File: config.mk
export PLATFORM = asap7
export DESIGN_NAME = pipe_input_arbiter
export DESIGN_NICKNAME = d
export VERILOG_FILES = /design/src/rtl/pipe_input_arbiter_pkg.sv /design/src/rtl/pipe_input_arbiter_rr_pick.sv /design/src/rtl/pipe_input_arbiter.sv
export SDC_FILE = /design/constraint.sdc
export NUM_CORES = 1
export LEC_CHECK = 0
export ABC_CLOCK_PERIOD_IN_PS = 380
export BUFFER_PORTS_ARGS = -buffer_cell BUFx2_ASAP7_75t_R
export CAP_MARGIN = 40
export CORE_UTILIZATION = 28
export CORNER = BC
export CTS_CLUSTER_DIAMETER = 5
export DETAILED_ROUTE_END_ITERATION = 16
export HOLD_SLACK_MARGIN = 10.0
export PLACE_DENSITY = 0.54
export SYNTH_ARGS = -nofsm -noshare
export SYNTH_HDL_FRONTEND = slang
export SYNTH_SLANG_ARGS = --single-unit
export TNS_END_PERCENT = 100
File: constraint.sdc
# times in ps, capacitances in fF
create_clock -name clk -period 380 [get_ports clk]
set_input_delay 19 -clock clk [delete_from_list [all_inputs] [get_ports clk]]
set_output_delay 19 -clock clk [all_outputs]
set_load 3 [all_outputs]
File: src/rtl/pipe_input_arbiter_pkg.sv
// Shared definitions for the pipeline input arbiter: handshake state encoding,
// handshake polarities and width helpers.
package pipe_input_arbiter_pkg;

   // Same 1-bit encoding the pipeline stages use for their handshake FSMs.
   typedef enum logic {
      IDLE        = 1'b0,
      WAITING_ACK = 1'b1
   } state_t;

   // Active level of DOR/DIR lines and of acknowledge lines.
   localparam logic DOR_ACTIVE = 1'b1;
   localparam logic ACK_ACTIVE = 1'b1;

   // Width of a requester index (at least one bit).
   function automatic int unsigned id_width(input int unsigned n);
      return (n < 2) ? 1 : $clog2(n);
   endfunction

   // Width of a counter that must be able to hold the value 'limit'.
   function automatic int unsigned cnt_width(input int unsigned limit);
      return (limit < 1) ? 1 : $clog2(limit + 1);
   endfunction

endpackage

File: src/rtl/pipe_input_arbiter_rr_pick.sv
// Combinational round-robin priority picker.
// Scans last_grant+1, last_grant+2, ... (modulo NUM_REQ) and returns the first
// asserted request.
//   req        : active-high request vector
//   last_grant : index granted most recently
//   any_req_c  : at least one request is asserted
//   grant_c    : selected index (0 when no request)
module pipe_input_arbiter_rr_pick
   import pipe_input_arbiter_pkg::*;
#(
   parameter  int unsigned NUM_REQ = 4,
   localparam int unsigned ID_W    = id_width(NUM_REQ)
) (
   input  logic [NUM_REQ-1:0] req,
   input  logic [ID_W-1:0]    last_grant,
   output logic               any_req_c,
   output logic [ID_W-1:0]    grant_c
);

   int unsigned idx;
   logic        found;

   assign any_req_c = |req;

   // last_grant < NUM_REQ, so one conditional subtract implements the wrap.
   always_comb begin
      grant_c = '0;
      found   = 1'b0;
      idx     = 0;
      for (int unsigned k = 1; k <= NUM_REQ; k++) begin
         idx = 32'(last_grant) + k;
         if (idx >= NUM_REQ) begin
            idx = idx - NUM_REQ;
         end
         if (!found && req[ID_W'(idx)]) begin
            found   = 1'b1;
            grant_c = ID_W'(idx);
         end
      end
   end

endmodule

File: src/rtl/pipe_input_arbiter.sv
// Round-robin arbiter sharing one pipeline stage input among NUM_REQ producers.
// A granted word is registered and presented downstream with its source index
// until the downstream stage acknowledges it.
//   clk, reset     : clock, synchronous active-low reset
//   req_dor        : per-requester data-output-ready
//   req_data       : flattened request words, requester i at [i*DATA_WIDTH +: DATA_WIDTH]
//   req_ack        : per-requester one-cycle acknowledge
//   DOR            : data ready toward the downstream stage
//   data_out       : buffered word of the granted requester
//   src_id         : index of the granted requester
//   ack_from_next  : acknowledge from the downstream stage
//   busy           : high while waiting for the downstream ack
//   timeout_err    : sticky flag, set after TIMEOUT unacknowledged wait cycles
//   clear_err      : clears timeout_err (a simultaneous new timeout wins)
module pipe_input_arbiter
   import pipe_input_arbiter_pkg::*;
#(
   parameter  int unsigned NUM_REQ    = 4,
   parameter  int unsigned DATA_WIDTH = 8,
   parameter  int unsigned TIMEOUT    = 255,
   localparam int unsigned ID_W       = id_width(NUM_REQ)
) (
   input  logic                          clk,
   input  logic                          reset,
   input  logic [NUM_REQ-1:0]            req_dor,
   input  logic [NUM_REQ*DATA_WIDTH-1:0] req_data,
   output logic [NUM_REQ-1:0]            req_ack,
   output logic                          DOR,
   output logic [DATA_WIDTH-1:0]         data_out,
   output logic [ID_W-1:0]               src_id,
   input  logic                          ack_from_next,
   output logic                          busy,
   output logic                          timeout_err,
   input  logic                          clear_err
);

   localparam int unsigned      CNT_W   = cnt_width(TIMEOUT);
   localparam logic [CNT_W-1:0] CNT_MAX = CNT_W'(TIMEOUT);

   state_t                  state, state_n;
   logic [NUM_REQ-1:0]      req_ack_n;
   logic                    dor_n;
   logic [DATA_WIDTH-1:0]   data_n;
   logic [ID_W-1:0]         src_n;
   logic                    busy_n;
   logic                    err_n;
   logic [CNT_W-1:0]        wait_cnt, wait_cnt_n;
   logic [ID_W-1:0]         last_grant, last_grant_n;
   logic                    tmo_hit;

   logic [NUM_REQ-1:0]      req_act;
   logic                    ack_act;
   logic                    any_req_c;
   logic [ID_W-1:0]         grant_c;
   logic [DATA_WIDTH-1:0]   req_words [NUM_REQ];

   assign req_act = req_dor ^ {NUM_REQ{~DOR_ACTIVE}};
   assign ack_act = (ack_from_next == ACK_ACTIVE);

   // Unpack the flattened request bus into per-requester words.
   for (genvar i = 0; i < NUM_REQ; i++) begin : g_unpack
      assign req_words[i] = req_data[i*DATA_WIDTH +: DATA_WIDTH];
   end

   pipe_input_arbiter_rr_pick #(
      .NUM_REQ    (NUM_REQ)
   ) u_rr_pick (
      .req        (req_act),
      .last_grant (last_grant),
      .any_req_c  (any_req_c),
      .grant_c    (grant_c)
   );

   // Next-state and next-output logic.
   always_comb begin
      state_n      = state;
      req_ack_n    = {NUM_REQ{~ACK_ACTIVE}};
      dor_n        = DOR;
      data_n       = data_out;
      src_n        = src_id;
      busy_n       = busy;
      wait_cnt_n   = wait_cnt;
      last_grant_n = last_grant;
      tmo_hit      = 1'b0;

      case (state)
         IDLE: begin
            if (any_req_c) begin
               data_n             = req_words[grant_c];
               src_n              = grant_c;
               req_ack_n[grant_c] = ACK_ACTIVE;
               dor_n              = DOR_ACTIVE;
               busy_n             = 1'b1;
               last_grant_n       = grant_c;
               wait_cnt_n         = '0;
               state_n            = WAITING_ACK;
            end
         end
         WAITING_ACK: begin
            if (ack_act) begin
               dor_n   = ~DOR_ACTIVE;
               busy_n  = 1'b0;
               state_n = IDLE;
            end else if (wait_cnt != CNT_MAX) begin
               // Timeout fires only on the transition into CNT_MAX.
               wait_cnt_n = wait_cnt + CNT_W'(1);
               tmo_hit    = (wait_cnt_n == CNT_MAX);
            end
         end
         default: begin
            state_n = IDLE;
         end
      endcase

      err_n = tmo_hit | (timeout_err & ~clear_err);
   end

   // State and output registers.
   always_ff @(posedge clk) begin
      if (!reset) begin
         state       <= IDLE;
         req_ack     <= {NUM_REQ{~ACK_ACTIVE}};
         DOR         <= ~DOR_ACTIVE;
         data_out    <= '0;
         src_id      <= '0;
         busy        <= 1'b0;
         timeout_err <= 1'b0;
         wait_cnt    <= '0;
         last_grant  <= ID_W'(NUM_REQ - 1);
      end else begin
         state       <= state_n;
         req_ack     <= req_ack_n;
         DOR         <= dor_n;
         data_out    <= data_n;
         src_id      <= src_n;
         busy        <= busy_n;
         timeout_err <= err_n;
         wait_cnt    <= wait_cnt_n;
         last_grant  <= last_grant_n;
      end
   end

endmodule

==> results of run 1 <==
## worst min-delay path, delay by kind of cell
kind / cells / cell delay, ps
AOI/OAI and AO/OA: 1 / 11
and+or+nand+nor: 1 / 13
buffers and inverters: 2 / 26
## state kept, by name, indices dropped and copies added, names as in the netlist
name         cells
data_out         8
busy             1
wait_cnt         8
state            1
last_grant       2
src_id           2
timeout_err      1
req_ack          4
## kinds of logic after synthesis
| kind of cell | Yosys count | share of synthesized area |
|---|---|---|
| xor gates and xnor gates | 2 | 0.0157 |
| AOI/OAI and AO/OA | 48 | 0.264 |
| buffers and inverters | 34 | 0.0826 |
| and+or+nand+nor | 62 | 0.269 |
| DFF | 27 | 0.369 |
## routing by layer
metal | vias to the layer above | GRT usage
M7 | - | 0
M6 | 0 | 0
M5 | 0 | 0.0157
M4 | 34 | 0.0273
M3 | 97 | 0.105
M2 | 903 | 0.112
M1 | 747 | -
## per-stage QoR
| stage | setup WS, ps | power, uW | hold WS [ps] |
|---|---|---|---|
| after floorplan | 168 | 191 | 28.1 |
| after global routing | 104 | 276 | 16.5 |
| final | 116 | 267 | 16.9 |
| after detailed placement | 124 | 212 | 40.0 |
| after CTS | 113 | 269 | 16.2 |
| after global placement | 128 | 212 | 39.8 |
## final cells by class
cell class	count	share of cell area
inverter	27	0.0412
sequential	27	0.275
tap	64	0.0651
clock inverter	1	0.00407
clock buffer	3	0.00763
multi-input combinational	112	0.409
timing repair buffer	78	0.198
## what timing repair did
item                                    CTS  global route
hold endpoints to repair                 16             0
hold buffers                             22             0
endpoints found under the setup margin    0             0
## synth_stat cells
cell type	instances	area, um^2
AND2x2	22	1.92
AND2x4	3	0.437
AND3x1	10	0.875
AND4x1	1	0.102
AO21x1	19	1.66
AO21x2	1	0.102
AO221x1	2	0.292
AO222x2	6	1.05
AO22x2	1	0.146
AO32x1	1	0.117
AOI21x1	4	0.467
AOI221x1	2	0.408
BUFx2	6	0.437
BUFx6f	1	0.146
DFFHQNx1	27	7.87
INVx1	27	1.18
NAND2x1	8	0.700
NOR2x1	3	0.262
OA211x2	2	0.233
OA21x2	7	0.714
OA31x2	1	0.219
OAI21x1	2	0.233
OR2x2	1	0.0875
OR3x1	7	0.612
OR4x1	5	0.510
OR5x1	2	0.233
XNOR2x2	1	0.160
XOR2x1	1	0.175
## path summary, 6_finish.rpt
check,start,cells past startpoint,endpoint
min,ack_from_next,4,wait_cnt[6]$_SDFFE_PN0P_
max,last_grant[1]$_SDFFE_PN1P_,7,data_out[4]$_SDFFE_PN0P_
max reg2reg,last_grant[1]$_SDFFE_PN1P_,7,data_out[4]$_SDFFE_PN0P_
min reg2reg,src_id[1]$_SDFFE_PN0P_,2,src_id[1]$_SDFFE_PN0P_
## power breakdown
group	switching (uW)	internal [uW]	leakage [uW]
clock network	38.3	13.8	0.000228
registers	4.94	120	0.00434
logic	42.5	48.3	0.0124
total	85.7	182	0.0170
==> summary.md, run 1 <==
| Metric | Value |
|---|---|
| Post-Syn Area | 21.4 um^2 |
| Total die area | 115 um^2 |
| Placed wire-length estimate | 369 um |
| Max-cap violations | 0 |
| Number of filler cells placed in the layout | 410 |
| Top layer used by detailed routing | M5 |
| Crit path launch type | flop |
| Clk pin slew, worst setup/hold paths | 40 ps |
| Detail Route M4 WL | 46 um |
| Period utilization | 0.695 |
| Via/cell ratio | 5.71 |
| Top-level I/O count | 57 |
| Final core utilization | 0.382 |
| Global-route wire length before repair | 780 um |
| Final critical path time including I/O delays and setup | 264 ps |
| Non-Filler Instances | 312 |
| Number of nets produced by synthesis | 213 |
| Number of distinct standard cells referenced by the synthesized netlist | 28 |
| Final Hold Violating Endpoints | 0 |
| Post-route design area | 28.7 um^2 |
| Clock buffers created by TritonCTS | 3 |
| Post-Route Skew | 5.02 ps |
| Total Routing Usage GR | 0.0531 |
| Setup_tns | 0 ps |
| Longest Clk Path Bufs | 2 |
| Count of buffers from port buffering | 56 |
| Worst endpoint data arrival time | 306 ps |
| DRT M2 WL | 185 um |
| Number of buffers inserted to repair setup after CTS | 0 |
| Delay of the slowest cell on the worst path | 71 ps |
| Data required, critical path | 421 ps |
| Routed WL per cell | 1.54 um |
| Number of design rule violations left after detail routing | 0 |
| Total of warnings raised by yosys | 1 |
| Core Region | 75.1 um^2 |
| Area added between synthesis and finish | 34.2% |
| Peak fanout along the critical path | 19 |
| Total area of multi-input combinational cells | 11.7 um^2 |
| Critical setup path kind | reg -> reg |
| M3 Wirelength | 223 um |
| Wirelength, routed | 481 um |
| Most frequent cells in the layout | BUFx2 (81), INVx1 (27), DFFHQNx1 (27), AND2x2 (22), AO21x1 (19) |
| Status | complete, no violations |
| Clock sinks | 27 |
| X dimension of the die | 10.7 um |
| Number of DRC markers in iteration 0 | 13 |
| Routability-driven placement congestion ratio | 0.498 |
| Worst Tran Pin Value | 156 ps |
| Number of nets with antenna violations after routing | 0 |
| Largest voltage drop on the vdd net | 2.51 mV |
| Seq cells post-synth | 27 |
| Clock latency of the later-clocked register in the worst-skew pair | 41 ps |
| Sum of buffers and inverters on the critical path | 2 |
| Type of element capturing the critical path | flop |
| First-pass detailed-route iteration total | 2 |
| Post-synthesis cell count | 173 |
| Power density normalized to cell area | 9330 mW/mm^2 |
| Setup violations, final | 0 |
| Worst slew margin | 0.511 |
| Cell area reported after detailed placement | 26.7 um^2 |
| Die Y-Extent | 10.7 um |
| Kind of path behind the tightest hold check | in -> reg |
| Commonest non-fill, non-tap cell in the layout | BUFx2 |
| Antenna diode count | 0 |
| CP max stage cell | AOI221x1 |
| Vias in the first global route | 1,838 |
| Reg2Reg Setup Slack | 116 ps |
| Storage cell area | 7.87 um^2 |
| Top cell family by delay on the critical path | compound AO/OA/AOI/OAI gates |
| Unrepaired setup endpoints after global routing | false |
| Fraction of final layout cells with drive strength greater than 1 | 0.512 |
| Highest attainable clock frequency | 3790 MHz |
| Root buf cell | BUFx2 |
| H-tree levels | 1 |
| Net count, final | 289 |
| Resized cells post-CTS | 0 |
| Cell-by-cell listing of the critical path | INVx1 -> AO21x2 -> AOI221x1 -> AND2x2 -> AO21x1 -> AO222x2 -> BUFx2 |
| Clock tree from TritonCTS | done |
| Total congestion overflow after global routing | 0 |
| Initial core utilization | 0.284 |
| Number of placement rows | 32 |
| Total number of vias | 1,781 |
| Max-slew violation count | 0 |
| Mean cell area of the mapped netlist | 0.123 um^2 |
| Leak Pwr | 0.0170 uW |
| Largest net degree at the start of global routing | 20 |
| Sequential element share of the synthesized area | 0.369 |
| Number of instances in the placed design | 286 |
(Power assumes the default switching activity.)
==> inputs of run 2 (changes only) <==
- ABC_AREA: unset -> 1
- ABC_CLOCK_PERIOD_IN_PS: 380 -> 230
- clock period: 380 -> 230 ps (I/O delays scaled with it)
==> run 2 against run 1 <==
Sequential power up 130%. Power grew to 5.4 times the previous value. Core utilization up 4.6 points. Via count increased by 36%. Final area is 44% higher. Die area rose by 25%. Sequential share of layout area decreased by 8.4 points. Synthesized area grew 31%. Maximum frequency grew 15%. Critical endpoint unchanged. Largest cell class unchanged.
==> summary.md, run 2 <==
| Metric | Value |
|---|---|
| Status | complete, no violations |
| Top-level I/O count | 57 |
| H-tree levels | 1 |
| Max-cap violations | 0 |
| Root buf cell | BUFx2 |
| Sequential element share of the synthesized area | 0.281 |
| Power density normalized to cell area | 35,200 mW/mm^2 |
| Total die area | 144 um^2 |
| Fraction of synthesized cell area taken by the top area cell type | 0.281 |
| Via/cell ratio | 5.33 |
| Critical setup path kind | reg -> reg |
| Detail Route M4 WL | 32 um |
| Core Region | 96.6 um^2 |
| Antenna diode count | 0 |
| Highest attainable clock frequency | 4350 MHz |
| Cell with the most instances after synthesis | INVx1 |
| Vias in the first global route | 2,600 |
| Worst Tran Pin Value | 54.8 ps |
| Longest Clk Path Bufs | 2 |
| Type of element capturing the critical path | flop |
| CP max stage cell | DFFHQNx1 |
| Unrepaired setup endpoints after global routing | true |
| Worst r2r dst | data_out[4]$_SDFFE_PN0P_ |
| Kind of path behind the tightest hold check | in -> reg |
| Total Routing Usage GR | 0.0563 |
| Clock latency of the later-clocked register in the worst-skew pair | 38 ps |
| Clock tree from TritonCTS | done |
| Hold Worst Slack | 10.2 ps |
| Number of DRC markers in iteration 0 | 28 |
| Commonest non-fill, non-tap cell in the layout | BUFx2 |
| Number of placement rows | 36 |
| Largest voltage drop on the vdd net | 9.41 mV |
| Largest registers | data_out x8, wait_cnt x8, req_ack x4 |
| Final critical path time including I/O delays and setup | 230 ps |
| Primary FF master, synth | DFFHQNx1 |
| Number of nets with antenna violations after routing | 0 |
| Total of warnings raised by yosys | 1 |
| Number of design rule violations left after detail routing | 0 |
| Worst slew margin | 0.829 |
| Wirelength, routed | 639 um |
| First-pass detailed-route iteration total | 3 |
| Sum of buffers and inverters on the critical path | 3 |
| Initial core utilization | 0.290 |
| Clock sinks | 27 |
| R2R depth | 11 |
| Cell type contributing the most total cell area after synthesis | DFFHQNx1 |
| Largest net degree at the start of global routing | 15 |
| Area added between synthesis and finish | 47.2% |
| Total number of vias | 2,419 |
| Number of filler cells placed in the layout | 492 |
| Worst endpoint data arrival time | 262 ps |
| Leak Pwr | 0.0257 uW |
| Depth of the critical timing path with buffers and inverters included | 11 |
| Crit path launch type | flop |
| DRT M2 WL | 246 um |
| Routability-driven placement congestion ratio | 0.534 |
| Mean cell area of the mapped netlist | 0.116 um^2 |
| Post-Syn Area | 28.0 um^2 |
| Clk pin slew, worst setup/hold paths | 35 ps |
| Data required, critical path | 262 ps |
| Setup_tns | 0 ps |
| X dimension of the die | 12.0 um |
| Net count, final | 423 |
| Reg2Reg Setup Slack | 0.007 ps |
| Total congestion overflow after global routing | 0 |
| Number of nets produced by synthesis | 282 |
| Setup violations, final | 0 |
| Seq cells post-synth | 27 |
| Delay of the slowest cell on the worst path | 51 ps |
| Post-Route Skew | 3.88 ps |
| Fraction of final layout cells with drive strength greater than 1 | 0.513 |
| Startpoint of the most critical setup path | last_grant[0]$_SDFFE_PN1P_ |
| Die Y-Extent | 12.0 um |
| Top cell family by delay on the critical path | simple AND/OR/NAND/NOR gates |
| M3 Wirelength | 313 um |
| Hold path cells | 4 |
| Max-slew violation count | 0 |
| Most frequent cells in the layout | BUFx2 (118), INVx1 (41), DFFHQNx1 (27), NAND2x1 (25), AOI21x1 (24) |
| Final Hold Violating Endpoints | 0 |
| Last element of the critical path | data_out[4]$_SDFFE_PN0P_ |
| Peak fanout along the critical path | 7 |
| Clock buffers created by TritonCTS | 3 |
| Global-route wire length before repair | 1100 um |
| Reg-to-reg startpoint | last_grant[0]$_SDFFE_PN1P_ |
| Period utilization | 1.00 |
| Synth top area cells | DFFHQNx1 (28%), AOI21x1 (10%), NAND2x1 (8.4%) |
| Number of distinct standard cells referenced by the synthesized netlist | 31 |
| Placed wire-length estimate | 486 um |
| Post-synthesis cell count | 242 |
| Count of buffers from port buffering | 56 |
| Routed WL per cell | 1.41 um |
| Most common library cells after synthesis | INVx1 (41), DFFHQNx1 (27), NAND2x1 (27) |
| Cell-by-cell listing of the critical path | BUFx3 -> XOR2x1 -> INVx3 -> NOR2x2 -> BUFx3 -> AOI21x1 -> OAI21x1 -> NOR2x2 -> AND2x6 -> NAND3x1 -> NAND2x2 |
| Post-synthesis async set-or-reset flop share | 0 |
## run 2: changes by cell type after synthesis, moves of 9 or more
cell	previous run	this run
INVx1	27	41
OAI21x1	2	14
AND2x2	22	13
NAND2x1	8	27
AOI21x1	4	24
NOR2x1	3	23
## run 2: power by group
part	total [uW]	leakage [uW]	internal (uW)	switching, uW
clock network	78.0	0.000174	23.5	54.5
logic	1090	0.0212	478	611
registers	284	0.00434	262	22.0
## run 2: how the worst min path moves through the flow
stage,to,start
4_1_cts,state$_SDFF_PN0_,ack_from_next
3_3_place_gp,timeout_err$_SDFF_PN0_,clear_err
2_1_floorplan,wait_cnt[7]$_SDFFE_PN0P_,reset
6_report,state$_SDFF_PN0_,ack_from_next
5_1_grt,state$_SDFF_PN0_,ack_from_next
3_5_place_dp,timeout_err$_SDFF_PN0_,clear_err
## run 2: cell families (layout without fill, tap and decap cells)
family                    Yosys count  count (layout)  share of synthesized area
AOI/OAI and AO/OA                  65              65                      0.252
xor gates and xnor gates            2               2                     0.0120
buffers and inverters              49             188                     0.0900
DFF                                27              27                      0.281
and+or+nand+nor                    99             100                      0.365
## run 2: area by class of cell
type                       instances  area [um^2]  area share
tap                               72         2.10      0.0509
clock buffer                       4        0.292     0.00707
sequential                        27         7.87       0.191
timing repair buffer             140         11.0       0.266
multi-input combinational        167         18.0       0.436
inverter                          44         2.00      0.0484
## run 2: repair_timing
item,CTS,global route
hold buffers,57,0
pin swaps,8,0
gates cloned,2,0
gates resized for setup,5,2
hold endpoints to repair,16,0
endpoints found under the setup margin,10,11
setup buffers,3,1
## run 2: worst min-delay path: cells and delay by family
family,cells,cell delay (ps)
buffers and inverters,2,22
AOI/OAI and AO/OA,1,17
and+or+nand+nor,1,11
## run 2: per-layer routing
layer / part of all wire / up-vias / track usage
M1: - / 1047 / -
M2: 0.38 / 1232 / 0.118
M3: 0.49 / 93 / 0.118
M4: 0.050 / 47 / 0.00923
M5: 0.072 / 0 / 0.0286
M6: 0 / 0 / 0
M7: 0 / - / 0
## run 2: through the flow
step                      utilization  cell area (um^2)  std cells  setup slack (ps)  total power [uW]
after floorplan                     -              28.1        242             -13.2              1050
after global placement          0.371              35.8        387             -7.62              1290
after detailed placement        0.371              35.8        387             -8.62              1290
after CTS                       0.426              41.1        453            -0.457              1450
after global routing            0.427              41.3        454             -9.21              1510
final                           0.427              41.3        454           0.00713              1450
==> inputs of run 3 (changes only) <==
- CORE_UTILIZATION: 28 -> 49
- PLACE_DENSITY: 0.54 -> 0.81
==> run 3 against run 2 <==
The flow now finishes with violations (negative setup slack). Highest routed layer unchanged. Register-to-register slack lost 12 ps. First-iteration DRC count grew 29%. Sequential cell count is the same. Core utilization grew 33 points. Count of clock-buffer cells in the layout is the same. Global-route usage grew 4.4 points.
==> summary.md, run 3 (synthesis gave the netlist of run 2 again) <==
| Metric | Value |
|---|---|
| Max-cap violations | 0 |
| Crit path launch type | flop |
| Period utilization | 1.05 |
| Kind of path behind the tightest hold check | in -> reg |
| Type of element capturing the critical path | flop |
| Clock latency of the later-clocked register in the worst-skew pair | 41 ps |
| Routability-driven placement congestion ratio | 0.527 |
| Combinational group share of total power | 0.735 |
| Worst slew margin | 0.807 |
| Final critical path time including I/O delays and setup | 242 ps |
| Switching part of the total power | 0.466 |
| Clock buffers created by TritonCTS | 3 |
| Total area of multi-input combinational cells | 18.3 um^2 |
| Setup_tns | -86.3 ps |
| Most frequent cells in the layout | BUFx2 (112), INVx1 (41), DFFHQNx1 (27), NAND2x1 (26), BUFx3 (25) |
| Reg2Reg Setup Slack | -12 ps |
| Sequential fraction of design power | 0.178 |
| Cell-by-cell listing of the critical path | BUFx6f -> XOR2x1 -> INVx3 -> NOR2x2 -> NOR2x2 -> BUFx3 -> AOI21x1 -> BUFx3 -> NOR3x1 -> NOR2x1 -> AOI21x1 -> OAI21x1 |
| Total die area | 91.4 um^2 |
| Number of design rule violations left after detail routing | 0 |
| Longest Clk Path Bufs | 2 |
| Root buf cell | BUFx2 |
| Total number of vias | 2,659 |
| Highest attainable clock frequency | 4130 MHz |
| Psw | 745 uW |
| Worst endpoint data arrival time | 275 ps |
| Delay of the slowest cell on the worst path | 53 ps |
| Placed wire-length estimate | 463 um |
| Status | complete, but fails checks |
| Global-route wire length before repair | 1160 um |
| Number of nets with antenna violations after routing | 0 |
| Post-Route Skew | 4.27 ps |
| Initial core utilization | 0.512 |
| Count of buffers from port buffering | 56 |
| Cell-internal power | 854 uW |
| Total Routing Usage GR | 0.101 |
| Final core utilization | 0.756 |
| X dimension of the die | 9.56 um |
| H-tree levels | 1 |
| Die Y-Extent | 9.56 um |
| Wirelength, routed | 736 um |
| Unrepaired setup endpoints after global routing | true |
| Clk pin slew, worst setup/hold paths | 40 ps |
| Clock sinks | 27 |
| Max-slew violation count | 0 |
| Setup violations, final | 9 |
| Clock tree from TritonCTS | done |
| Largest registers | data_out x8, wait_cnt x8, req_ack x4 |
| Number of placement rows | 27 |
| Storage cell area | 7.87 um^2 |
| Vias in the first global route | 2,641 |
| PnR Total Power | 1600 uW |
| Final worst-path setup slack | -11.8 ps |
| Top-level I/O count | 57 |
| Violated checks | negative setup slack |
| Net count, final | 424 |
| Final Hold Violating Endpoints | 0 |
| Number of DRC markers in iteration 0 | 36 |
| Core Region | 54.7 um^2 |
| Relative contribution of the clock network to total power | 0.087 |
| Worst Tran Pin Value | 61.7 ps |
| Critical setup path kind | reg -> reg |
| Via/cell ratio | 6.08 |
| Number of filler cells placed in the layout | 258 |
| Power density normalized to cell area | 38,700 mW/mm^2 |
| Data required, critical path | 263 ps |
| CP max stage cell | DFFHQNx1 |
| Leak Pwr | 0.0265 uW |
| Total congestion overflow after global routing | 0 |
| Largest voltage drop on the vdd net | 11.8 mV |
| Routed WL per cell | 1.68 um |
| Fraction of final layout cells with drive strength greater than 1 | 0.517 |
| Commonest non-fill, non-tap cell in the layout | BUFx2 |
| Hold Worst Slack | 9.40 ps |
| First-pass detailed-route iteration total | 3 |
| Antenna diode count | 0 |
| Largest net degree at the start of global routing | 17 |
| Area added between synthesis and finish | 47.7% |
| Peak fanout along the critical path | 4 |
run 3: final timing paths:
| kind | startpoint | end | depth (start not counted) |
|---|---|---|---|
| setup reg to reg | last_grant[0]$_SDFFE_PN1P_ | data_out[7]$_SDFFE_PN0P_ | 12 |
| setup / recovery | last_grant[0]$_SDFFE_PN1P_ | data_out[7]$_SDFFE_PN0P_ | 12 |
| hold reg to reg | src_id[1]$_SDFFE_PN0P_ | src_id[1]$_SDFFE_PN0P_ | 1 |
| hold / removal | req_data[24] | data_out[0]$_SDFFE_PN0P_ | 5 |
run 3: repair_timing:
action,4_1_cts,5_1_grt
setup endpoints to repair,10,14
hold buffers,53,0
gates resized for setup,4,4
pin swaps,9,13
hold endpoints to repair,16,0
setup buffers,7,6
cloned,2,0
run 3: final cells by class:
| class | instances | share of cell area |
|---|---|---|
| well taps | 54 | 0.0381 |
| inverters | 44 | 0.0483 |
| repair buffers | 140 | 0.266 |
| flip-flops and latches | 27 | 0.190 |
| clock buffers | 4 | 0.0159 |
| multi-input cells | 168 | 0.442 |
run 3: routing by layer:
metal,share of wire,wire length [um],vias up,track usage
M7,0,0,-,0
M2,0.30,219,1373,0.192
M3,0.55,408,187,0.235
M4,0.088,65,49,0.0129
M5,0.057,42,0,0.0408
M1,-,-,1050,-
M6,0,0,0,0
run 3: through the flow:
| stage | instances | setup WS, ps | instance area (um^2) |
|---|---|---|---|
| floorplan | 242 | -13.2 | 28.1 |
| global route | 437 | -20.1 | 41.4 |
| CTS | 431 | -6.01 | 40.6 |
| global placement | 365 | -5.49 | 35.0 |
| detailed placement | 365 | -9.75 | 35.0 |
| finish | 437 | -11.8 | 41.4 |
run 3: critical path: cells and delay by family, from the launching register on:
kind	cells	cell delay, ps
flip-flops	1	53
AND/OR/NAND/NOR	4	46
XOR/XNOR	1	24
buffers and inverters	4	69
AO/OA/AOI/OAI	3	39
run 3: power groups by stage:
stage                     Clock, uW  Combinational [uW]  Sequential, uW
after floorplan                   0                 755             292
after global placement            0                 955             292
after detailed placement          0                 964             293
after CTS                       136                1080             285
after global routing            141                1210             288
final                           139                1180             285
